`config.mk`:
```
export PLATFORM = ihp-sg13g2
export DESIGN_NAME = sprite_anim_ctrl
export DESIGN_NICKNAME = d
export VERILOG_FILES = /design/src/rtl/sprite_anim_ctrl.sv
export SDC_FILE = /design/constraint.sdc
export NUM_CORES = 1
export LEC_CHECK = 0
export BUFFER_PORTS_ARGS = -buffer_cell sg13g2_buf_2
export CAP_MARGIN = 25
export CORE_UTILIZATION = 56
export DETAILED_ROUTE_END_ITERATION = 10
export GPL_TIMING_DRIVEN = 0
export PLACE_DENSITY = 0.81
export RECOVER_POWER = 25
export SLEW_MARGIN = 15
export SYNTH_ARGS = -nofsm -noshare
export SYNTH_HDL_FRONTEND = slang
export SYNTH_SLANG_ARGS = --single-unit
export TNS_END_PERCENT = 20
```
`constraint.sdc`:
```
create_clock -name clock -period 1.5 [get_ports clock]
set_clock_uncertainty 0.15 [all_clocks]
set_input_delay 0.15 -clock clock [delete_from_list [all_inputs] [get_ports clock]]
set_output_delay 0.15 -clock clock [all_outputs]
set_load 0.05 [all_outputs]
```
`src/rtl/sprite_anim_ctrl.sv`:
```
// Animation sequencer for one collectable sprite channel plus the life-heart blink.
// Everything advances on vsync pulses; every output is a flop.
module sprite_anim_ctrl #(
    parameter int LOG_FRAMES    = 3,
    parameter int SWIM_FRAMES   = 4,
    parameter int TICKS_PER_FRM = 6,
    parameter int COLLECT_FRAME = 4,
    parameter int COLLECT_TICKS = 20,
    parameter int BLINK_TICKS   = 8,
    parameter int BLINK_TOGGLES = 6
) (
    input  logic                  clock,
    input  logic                  reset,
    input  logic                  vsync_pulse,
    input  logic                  spawn,
    input  logic [2:0]            spawn_type,
    input  logic                  collect,
    input  logic                  despawn,
    input  logic                  hit,
    output logic [2:0]            s_type,
    output logic [LOG_FRAMES-1:0] frame,
    output logic                  active,
    output logic                  collecting,
    output logic                  heart_frame,
    output logic                  blinking
);

    localparam int TICK_MAX = (TICKS_PER_FRM > COLLECT_TICKS) ? TICKS_PER_FRM - 1 : COLLECT_TICKS - 1;
    localparam int TICK_W   = $clog2(TICK_MAX) + 1;
    localparam int HTICK_W  = $clog2(BLINK_TICKS - 1) + 1;
    localparam int BCNT_W   = $clog2(BLINK_TOGGLES) + 1;

    typedef enum logic [1:0] {IDLE, SWIM, COLL} state_t;

    state_t                state, state_nxt;
    logic [TICK_W-1:0]     tick_cnt, tick_nxt;
    logic [LOG_FRAMES-1:0] frame_nxt;
    logic [2:0]            s_type_nxt;
    logic [HTICK_W-1:0]    tick_cnt_h;
    logic [BCNT_W-1:0]     blink_cnt;

    wire swim_step    = (tick_cnt == TICK_W'(TICKS_PER_FRM - 1));
    wire collect_done = (tick_cnt == TICK_W'(COLLECT_TICKS - 1));

    always_ff @(posedge clock or posedge reset) begin
        if (reset) begin
            state      <= IDLE;
            tick_cnt   <= '0;
            frame      <= '0;
            s_type     <= '0;
            active     <= 1'b0;
            collecting <= 1'b0;
        end else begin
            state      <= state_nxt;
            tick_cnt   <= tick_nxt;
            frame      <= frame_nxt;
            s_type     <= s_type_nxt;
            active     <= (state_nxt != IDLE);
            collecting <= (state_nxt == COLL);
        end
    end

    // Priority: despawn > collect > vsync tick > spawn
    always_comb begin
        state_nxt = state;
        case (state)
            IDLE: if (spawn) state_nxt = SWIM;
            SWIM: begin
                if (despawn)      state_nxt = IDLE;
                else if (collect) state_nxt = COLL;
            end
            COLL: begin
                if (despawn)                          state_nxt = IDLE;
                else if (vsync_pulse && collect_done) state_nxt = IDLE;
            end
            default: state_nxt = IDLE;
        endcase
    end

    always_comb begin
        tick_nxt   = tick_cnt;
        frame_nxt  = frame;
        s_type_nxt = s_type;
        case (state)
            IDLE: begin
                if (spawn) begin
                    s_type_nxt = spawn_type;
                    frame_nxt  = '0;
                    tick_nxt   = '0;
                end
            end
            SWIM: begin
                if (despawn) begin
                    s_type_nxt = '0;
                    frame_nxt  = '0;
                    tick_nxt   = '0;
                end else if (collect) begin
                    frame_nxt = LOG_FRAMES'(COLLECT_FRAME);
                    tick_nxt  = '0;
                end else if (vsync_pulse) begin
                    if (swim_step) begin
                        tick_nxt  = '0;
                        frame_nxt = (frame == LOG_FRAMES'(SWIM_FRAMES - 1)) ? '0 : frame + LOG_FRAMES'(1);
                    end else begin
                        tick_nxt = tick_cnt + TICK_W'(1);
                    end
                end
            end
            COLL: begin
                if (despawn || (vsync_pulse && collect_done)) begin
                    s_type_nxt = '0;
                    frame_nxt  = '0;
                    tick_nxt   = '0;
                end else if (vsync_pulse) begin
                    tick_nxt = tick_cnt + TICK_W'(1);
                end
            end
            default: begin
                s_type_nxt = '0;
                frame_nxt  = '0;
                tick_nxt   = '0;
            end
        endcase
    end

    // Heart blink: the last toggle is forced to the full heart so the icon always ends solid
    always_ff @(posedge clock or posedge reset) begin
        if (reset) begin
            blink_cnt   <= '0;
            tick_cnt_h  <= '0;
            heart_frame <= 1'b0;
            blinking    <= 1'b0;
        end else if (hit) begin
            blink_cnt   <= BCNT_W'(BLINK_TOGGLES);
            tick_cnt_h  <= '0;
            heart_frame <= 1'b1;
            blinking    <= 1'b1;
        end else if (blinking && vsync_pulse) begin
            if (tick_cnt_h == HTICK_W'(BLINK_TICKS - 1)) begin
                tick_cnt_h <= '0;
                blink_cnt  <= blink_cnt - BCNT_W'(1);
                if (blink_cnt == BCNT_W'(1)) begin
                    blinking    <= 1'b0;
                    heart_frame <= 1'b0;
                end else begin
                    heart_frame <= ~heart_frame;
                end
            end else begin
                tick_cnt_h <= tick_cnt_h + HTICK_W'(1);
            end
        end
    end

endmodule

```
==> impl_metrics.json, run 1 <==
{
  "status": "complete, no violations",
  "core_um2": 3860,
  "grt_pass1_vias": 1070,
  "rows": 16,
  "antennaDiodeCount": 0,
  "wl_um": 4060,
  "syn_to_final_growth_pct": 16.2,
  "drc_errors": 0,
  "synthTopCellsByCount": "25 x dfrbpq_1, 13 x nor2_1, 12 x o21ai_1",
  "dieWidth_um": 99.1,
  "required_ns": 1.46,
  "grt_start_max_net_pins": 9,
  "syn_nets": 150,
  "nets": 188,
  "r2r-start": "tick_cnt[0]",
  "cts_sinks": 25,
  "metal2_length_um": 2370,
  "whs_ns": 0.0211,
  "ir_drop_mv": 3.55,
  "cap_violations": 0,
  "placed_area_um2": 2500,
  "synth_ff_type": "dfrbpq_1",
  "dr.pass1.iters": 4,
  "initial_core_util": 0.596,
  "root_buffer": "buf_2",
  "path_clk_slew_ns": 0.08,
  "synth_cells": 140,
  "whs_endpoint": "collecting",
  "cpMostUsedCell": "buf_2",
  "drive_above_1_share": 0.151,
  "cts-htree-levels": 2,
  "cp_slowest_cell": "dfrbpq_1",
  "crit_fanout": 7,
  "netlist.area_leader.share": 0.532,
  "synth_cell_types": 24,
  "routedWlPerCell_um": 22.7,
  "dp_hpwl_um": 2980,
  "reg2reg_to": "tick_cnt[1]",
  "finalSetupViolations": 0,
  "io_buffers": 18,
  "cts_tree": "built",
  "grt_overflow": 0,
  "path_buf_inv": 2,
  "antenna_left": 0,
  "grt_antenna_before_repair": 0,
  "path_cells": "and2_1, nand4_1, a22oi_1, buf_2, buf_2, o21ai_1, a21o_1",
  "crit_path_end_kind": "register",
  "synth_area_leaders": "dfrbpq_1 53%, o21ai_1 4.7%, nor2_1 4.1%",
  "grt_pass1_wl_um": 6670,
  "drv_fanout": 0,
  "grtUsageTotal": 0.0634,
  "min-delay-start": "collect",
  "p_leak_nw": 88.2,
  "fin_crit_ns": 1.38,
  "first_iter_violations": 79,
  "yosysTopAreaCell": "dfrbpq_1",
  "die_h_um": 99.1,
  "yosysMostFrequentCell": "dfrbpq_1",
  "max_stage_delay_ns": 0.27,
  "wl_metal4_um": 116,
  "fmax_mhz": 722,
  "worstSetupPathType": "register to register",
  "yosysWarnings": 1,
  "slew_violations": 0,
  "cp_top_family": "simple AND/OR/NAND/NOR gates",
  "ys_ff_latch": 25,
  "critPathLaunchType": "register",
  "slew_headroom": 0.874,
  "die-area_um2": 9820,
  "syn_avg_cell_area_um2": 16.4,
  "netlist_area_um2": 2300,
  "yosysSeqAreaShare": 0.532,
  "fin_area_um2": 2680,
  "r2r_slack_ns": 0.12,
  "clkLatencyLatePin_ns": 0.21,
  "holdPathStages": 3,
  "cp_data_arrival_time_ns": 1.35,
  "wl_metal3_um": 1570,
  "pin_count": 20,
  "vias_per_cell": 6.09,
  "fin_setup_tns_ns": 0,
  "place.gp.congestion": 0.436,
  "vias": 1090,
  "n_tap_cell": 0,
  "ff2ff_path_depth": 7,
  "hold_violations": 0,
  "cts.path.max_buffers": 2,
  "p_per_area_nw_per_um2": 515,
  "min_period_over_period": 0.923,
  "tightest_slew_ns": 0.316,
  "cts_buffers": 5,
  "hp-class": "input pin to register"
}
-- sequential cells by signal (all words and copies together) (netlist names) --
signal       flops
heart_frame      1
collecting       1
tick_cnt_h       4
frame            3
state            1
blinking         1
s_type           3
blink_cnt        4
tick_cnt         6
active           1
-- tightest hold or removal path: stages --
cell and delay, ns:
buf_2 0.08, nand3b_1 0.06, a21oi_1 0.06
-- kinds of logic (layout without fill, tap and decap cells) --
logic type	count (synthesis)	count (layout)	share of synthesized area
multiplexers	1	1	0.00788
AND/OR/NAND/NOR	66	66	0.262
flip-flops	25	25	0.532
XOR/XNOR	6	6	0.0378
AO/OA/AOI/OAI	30	30	0.130
buffers and inverters	12	51	0.0299
-- per-stage QoR --
step / power, mW / instances / util / setup slack (ns)
2_1_floorplan: 1.10 / 140 / - / 0.150
3_3_place_gp: 1.15 / 158 / 0.639 / 0.116
3_5_place_dp: 1.16 / 163 / 0.648 / 0.0429
4_1_cts: 1.38 / 176 / 0.685 / 0.0164
5_1_grt: 1.43 / 179 / 0.693 / -0.00791
6_report: 1.38 / 179 / 0.693 / 0.115
-- where the power goes --
part,internal (mW),total [mW],switching [mW]
Combinational,0.0768,0.208,0.131
Clock,0.0731,0.216,0.143
Sequential,0.932,0.954,0.0225
-- final cells by class --
type | instances | area (um2)
Sequential cell | 25 | 1220
Timing Repair Buffer | 31 | 307
Multi-Input combinational cell | 103 | 1010
Fill cell | 187 | 1180
Clock inverter | 3 | 16.3
Clock buffer | 5 | 45.4
Inverter | 10 | 54.4
Buffer | 2 | 14.5
-- worst max path at each step --
stage,from,cells past startpoint,slack (ns),to
finish,tick_cnt[0],7,0.12,tick_cnt[1]
global placement,vsync_pulse,6,0.12,frame[1]
floorplan,blinking,6,0.15,blink_cnt[2]
global route,tick_cnt[3],7,-0.008,tick_cnt[1]
detailed placement,vsync_pulse,6,0.04,frame[1]
CTS,tick_cnt[0],5,0.02,frame[1]
-- layer usage --
layer / GRT usage / part of all wire
Metal5: 0 / 0
Metal4: 0 / 0.029
Metal3: 0.0851 / 0.39
Metal2: 0.180 / 0.58
-- cells in the final DEF, fill, tap and decap left out, types with 2 or more instances in the layout --
cell type      netlist  routed
inv_1               10      13
and4_1               2       2
buf_1                2       8
nand2_1             10      10
nand2b_1             9       9
nor4_1               4       4
nand3b_1             4       4
dlygate4sd3_1        0       5
xnor2_1              4       4
nor2b_1              5       5
a21o_1               7       7
dfrbpq_1            25      25
xor2_1               2       2
or2_1                3       3
nand3_1              2       2
nand4_1              2       2
nor2_1              13      13
a21oi_1             10       9
o21ai_1             12      12
and2_1               4       4
nor3_1               6       6
buf_2                0      25
-- timing repair --
action,in CTS,in global routing
hold buffers,5,0
setup endpoints to repair,0,3
gates resized for setup,0,1
hold endpoints to repair,6,0
setup buffers,0,3
No activity file was read; power rests on OpenSTA's default activity.
==> run 2, diff against run 1 <==
- ABC_AREA: unset -> 1
- PLACE_DENSITY: 0.81 -> 0.8
==> run 2 against run 1 <==
Compared with the run above:
- hold slack better by 0.025 ns
- final area up 3.6%
- first-iteration DRC count down 18%
- routed wire length down 1.9%
- critical path depth up 3
- global-route usage down 0.41 points
- via count up 7.5%
- sequential share of layout area down 1.6 points
- critical path type is now input pin to register
==> impl_metrics.json, run 2 <==
{
  "hold_violations": 0,
  "ir_drop_mv": 3.87,
  "fmax_mhz": 740,
  "grt_pass1_vias": 1156,
  "drive_above_1_share": 0.197,
  "fin_crit_ns": 1.35,
  "yosysWarnings": 1,
  "whs_ns": 0.0462,
  "layout_commonest_cell": "nand2_1",
  "reg2reg_to": "tick_cnt[5]",
  "cp_slowest_cell": "dlygate4sd3_1",
  "cpMostUsedCell": "nor2_2",
  "grt_overflow": 0,
  "netlist_area_um2": 2400,
  "drv_fanout": 0,
  "crit_fanout": 6,
  "cts_sinks": 25,
  "status": "complete, no violations",
  "rsz0062_at_grt": "no",
  "path_clk_slew_ns": 0.07,
  "first_iter_violations": 65,
  "yosysTopAreaCell": "dfrbpq_1",
  "cts.path.max_buffers": 2,
  "syn_avg_cell_area_um2": 14.5,
  "postCtsSetupBuffers": 0,
  "final_cell_mix": "41 x nand2_1, 25 x dfrbpq_1, 24 x inv_1, 24 x buf_2, 18 x nor2_1",
  "crit_path_end_kind": "register",
  "vias": 1172,
  "netlist.area_leader.share": 0.511,
  "regMostFlops": "tick_cnt",
  "cts-htree-levels": 2,
  "wl_um": 3980,
  "ys_ff_latch": 25,
  "min_period_over_period": 0.900,
  "required_ns": 1.43,
  "vias_per_cell": 5.77,
  "setup_slack_ns": 0.150,
  "holdPathStages": 4,
  "routedWlPerCell_um": 19.6,
  "placed_area_um2": 2600,
  "dp_cells": 188,
  "antenna_left": 0,
  "metal2_length_um": 1990,
  "largestRegisters": "tick_cnt: 6 flops, blink_cnt: 4 flops, tick_cnt_h: 4 flops",
  "antennaDiodeCount": 0,
  "rows": 16,
  "r2r_slack_ns": 0.25,
  "worstSetupPathType": "input pin to register",
  "nets": 212,
  "synth_area_leaders": "dfrbpq_1 51%, nand2_1 12%, nor2_1 5.5%",
  "ctsHoldBuffers": 6,
  "die-area_um2": 10100,
  "wl_metal3_um": 1860,
  "slew_headroom": 0.905,
  "ff2ff_path_depth": 7,
  "dieWidth_um": 100,
  "cts_resized": 0,
  "n_tap_cell": 0,
  "whs_endpoint": "collecting",
  "drc_errors": 0,
  "min-delay-start": "despawn",
  "finish.utilization": 0.707,
  "synth_ff_type": "dfrbpq_1",
  "grt_pass1_wl_um": 6510,
  "io_buffers": 19,
  "synth_cell_types": 21,
  "cts_tree": "built",
  "fin_cells": 203,
  "p_leak_nw": 85.2,
  "place.gp.congestion": 0.491,
  "max_stage_delay_ns": 0.34,
  "die_h_um": 100,
  "dr.pass1.iters": 4,
  "root_buffer": "buf_2",
  "path_buf_inv": 3,
  "cts_buffers": 5,
  "dp_hpwl_um": 3090,
  "syn_to_final_growth_pct": 15.8,
  "cp_top_family": "buffers and inverters",
  "fin_area_um2": 2770,
  "r2r-start": "tick_cnt[5]",
  "grt_antenna_before_repair": 0,
  "grt_start_max_net_pins": 9,
  "hp-class": "input pin to register",
  "wl_metal4_um": 136,
  "yosysMostFrequentCell": "nand2_1",
  "pin_count": 20,
  "fin_setup_tns_ns": 0,
  "path_cells": "dlygate4sd3_1, buf_2, nand2_1, nor2_2, nand2_1, nor2_2, nor2_2, inv_1, o21ai_1, o21ai_1",
  "core_um2": 3920,
  "clkLatencyLatePin_ns": 0.21,
  "cp_data_arrival_time_ns": 1.28,
  "finalPower_mw": 1.43,
  "p_per_area_nw_per_um2": 517,
  "yosysSeqAreaShare": 0.511,
  "initial_core_util": 0.611,
  "syn_nets": 175,
  "finalSetupViolations": 0,
  "synthTopCellsByCount": "41 x nand2_1, 25 x dfrbpq_1, 21 x inv_1",
  "tightest_slew_ns": 0.239,
  "slew_violations": 0,
  "grtUsageTotal": 0.0592,
  "cap_violations": 0,
  "critPathLaunchType": "input pin",
  "place_ws_ns": 0.273,
  "largest_reg_flops": 6,
  "synth_cells": 165
}
run 2: cell count changes in the layout (fill, tap and decap cells not counted), sizes merged, moves of 5 or more:
cell    before  now
nand2       10   46
inv         13   26
nor2        13   24
nand2b       9    1
a21o         7    1
buf         33   28
nand3        2    7
run 2: report_power, final:
| group | switching [mW] | total (mW) | internal [mW] |
|---|---|---|---|
| clock network | 0.142 | 0.215 | 0.0732 |
| registers | 0.0218 | 0.978 | 0.956 |
| logic | 0.165 | 0.240 | 0.0744 |
run 2: layout make-up:
cell class	count	area [um2]
Clock buffer	5	45.4
Fill cell	189	1150
Clock inverter	3	16.3
Sequential cell	25	1220
Timing Repair Buffer	30	316
Inverter	23	136
Multi-Input combinational cell	117	1030
run 2: worst min-delay path, stage by stage:
cell     delay, ns
buf_2         0.06
nor3_1        0.04
nand2_1       0.07
nand2_1       0.05
run 2: routing by layer:
layer,part of all wire,GRT usage,vias to the layer above
Metal4,0.034,0.00149,0
Metal1,-,-,624
Metal5,0,0,-
Metal2,0.50,0.146,510
Metal3,0.47,0.0957,38
run 2: cells by family after synthesis:
logic type / share of synthesized area
XOR/XNOR: 0.0182
flip-flops: 0.511
buffers and inverters: 0.0568
AO/OA/AOI/OAI: 0.0742
AND/OR/NAND/NOR: 0.339
run 2: how the worst max path moves through the flow:
stage,end,startpoint,slack [ns],cells after the start
detailed placement,tick_cnt[2],despawn,0.27,8
CTS,tick_cnt[1],tick_cnt[5],0.24,7
floorplan,s_type[0],collecting,0.28,8
finish,blink_cnt[2],vsync_pulse,0.15,10
global placement,tick_cnt[1],despawn,0.29,8
global route,tick_cnt[2],vsync_pulse,0.08,10
==> run 3, diff against run 2 <==
- CORE_UTILIZATION: 56 -> 60
- PLACE_DENSITY: 0.8 -> 0.85
- clock period: 1.5 -> 1.7 ns (I/O delays scaled with it)
==> run 3 against run 2 <==
Compared with the run above:
- via count is 2.5% lower
- critical path type is now register to register
- cell count is 0.99% lower
- critical path depth is 3 lower
- highest routed layer unchanged
==> impl_metrics.json, run 3 (same netlist as run 2, synthesis figures left out) <==
{
  "grt_overflow": 0,
  "rows": 16,
  "ff2ff_path_depth": 7,
  "r2r-start": "collecting",
  "path_buf_inv": 1,
  "layout_commonest_cell": "nand2_1",
  "clkLatencyLatePin_ns": 0.22,
  "cts_sinks": 25,
  "r2r_slack_ns": 0.44,
  "finish.utilization": 0.720,
  "p_leak_nw": 79.7,
  "fin_crit_ns": 1.26,
  "antennaDiodeCount": 0,
  "cp_data_arrival_time_ns": 1.20,
  "slew_violations": 0,
  "min-delay-start": "vsync_pulse",
  "root_buffer": "buf_2",
  "wl_metal4_um": 163,
  "dp_cells": 188,
  "status": "complete, no violations",
  "die_h_um": 98.2,
  "sw_frac_of_total": 0.231,
  "hold_violations": 0,
  "highest_layer": "Metal4",
  "critPathLaunchType": "register",
  "grt_antenna_before_repair": 0,
  "regMostFlops": "tick_cnt",
  "metal2_length_um": 1940,
  "cts_tree": "built",
  "fin_cells": 201,
  "hp-class": "input pin to register",
  "n_tap_cell": 0,
  "path_cells": "inv_4, nand3b_1, nor2_2, a21oi_1, nand2_2, nand2_1, nand2_1",
  "finalSetupViolations": 0,
  "pin_count": 20,
  "vias_per_cell": 5.69,
  "dieWidth_um": 98.2,
  "p_seq_frac": 0.682,
  "postCtsSetupBuffers": 0,
  "largestRegisters": "tick_cnt: 6 flops, blink_cnt: 4 flops, tick_cnt_h: 4 flops",
  "cap_violations": 0,
  "pwr-share-comb": 0.166,
  "crit_fanout": 4,
  "cp_top_family": "simple AND/OR/NAND/NOR gates",
  "grt_start_max_net_pins": 9,
  "max_stage_delay_ns": 0.23,
  "dr.pass1.iters": 4,
  "switchingPower_mw": 0.292,
  "path_clk_slew_ns": 0.09,
  "fmax_mhz": 792,
  "io_buffers": 19,
  "drive_above_1_share": 0.199,
  "final_cell_mix": "41 x nand2_1, 25 x dfrbpq_1, 24 x inv_1, 24 x buf_2, 18 x nor2_1",
  "fin_setup_tns_ns": 0,
  "cts.path.max_buffers": 2,
  "min_period_over_period": 0.743,
  "cts_resized": 0,
  "core_um2": 3800,
  "slew_headroom": 0.908,
  "holdPathStages": 3,
  "required_ns": 1.64,
  "grt_pass1_vias": 1114,
  "wl_um": 3990,
  "reg2reg_to": "frame[2]",
  "cpMostUsedCell": "nand2_1",
  "drc_errors": 0,
  "first_iter_violations": 41,
  "whs_endpoint": "tick_cnt[3]",
  "crit_path_end_kind": "register",
  "wl_metal3_um": 1890,
  "grtUsageTotal": 0.0636,
  "grt_pass1_wl_um": 6540,
  "die-area_um2": 9640,
  "initial_core_util": 0.630,
  "place.gp.congestion": 0.489,
  "worstSetupPathType": "register to register",
  "drv_fanout": 0,
  "routedWlPerCell_um": 19.9,
  "vias": 1143,
  "antenna_left": 0,
  "largest_reg_flops": 6,
  "p_per_area_nw_per_um2": 461,
  "intPower_mw": 0.971,
  "cts_buffers": 5,
  "cts-htree-levels": 2,
  "ir_drop_mv": 3.56,
  "syn_to_final_growth_pct": 14.4,
  "tightest_slew_ns": 0.231,
  "nets": 210,
  "rsz0062_at_grt": "no",
  "clkPwrFrac": 0.152,
  "dp_hpwl_um": 3060,
  "cp_slowest_cell": "dfrbpq_1"
}
## run 3: what timing repair did
item                       4_1_cts  5_1_grt
hold buffers                     5        0
setup endpoints to repair        0        0
hold endpoints to repair         7        0
## run 3: worst reg2reg max path: stages (launching register included)
cell      delay, ns
dfrbpq_1       0.23
inv_4          0.03
nand3b_1       0.18
nor2_2         0.19
a21oi_1        0.18
nand2_2        0.08
nand2_1        0.05
nand2_1        0.04
## run 3: worst max path at each step
| stage | from | endpoint | slack (ns) | depth (start not counted) |
|---|---|---|---|---|
| 3_3_place_gp | despawn | tick_cnt[1] | 0.48 | 8 |
| 2_1_floorplan | collecting | s_type[0] | 0.48 | 8 |
| 5_1_grt | collecting | frame[2] | 0.31 | 7 |
| 6_report | collecting | frame[2] | 0.44 | 7 |
| 3_5_place_dp | reset | tick_cnt_h[0] | 0.48 | 5 |
| 4_1_cts | collecting | frame[2] | 0.45 | 7 |
## run 3: per-stage QoR
stage | cell area (um2) | hold WS [ns] | power [mW] | setup WS [ns]
2_1_floorplan | 2400 | 0.0787 | 1.02 | 0.481
5_1_grt | 2740 | 0.00745 | 1.31 | 0.311
3_3_place_gp | 2570 | 0.127 | 1.07 | 0.483
3_5_place_dp | 2600 | 0.136 | 1.08 | 0.476
4_1_cts | 2740 | 0.00737 | 1.27 | 0.451
6_report | 2740 | 0.0157 | 1.26 | 0.437
## run 3: routing by layer
layer   up-vias  global-route usage
Metal1      619                   -
Metal2      496               0.155
Metal3       28               0.105
Metal4        0                   0
Metal5        -                   0
## run 3: layout make-up
class                   instances  area (um2)
repair buffers                 28         283
multi-input cells             117        1030
fillers                       190        1060
clock buffers                   5        45.4
flip-flops and latches         25        1220
clock inverters                 3        16.3
inverters                      23         136
## run 3: power by group through the flow
stage	Sequential (mW)	Combinational, mW	Clock, mW
5_1_grt	0.864	0.229	0.219
2_1_floorplan	0.933	0.0837	0
6_report	0.862	0.210	0.192
3_5_place_dp	0.880	0.202	0
3_3_place_gp	0.877	0.194	0
4_1_cts	0.862	0.210	0.196
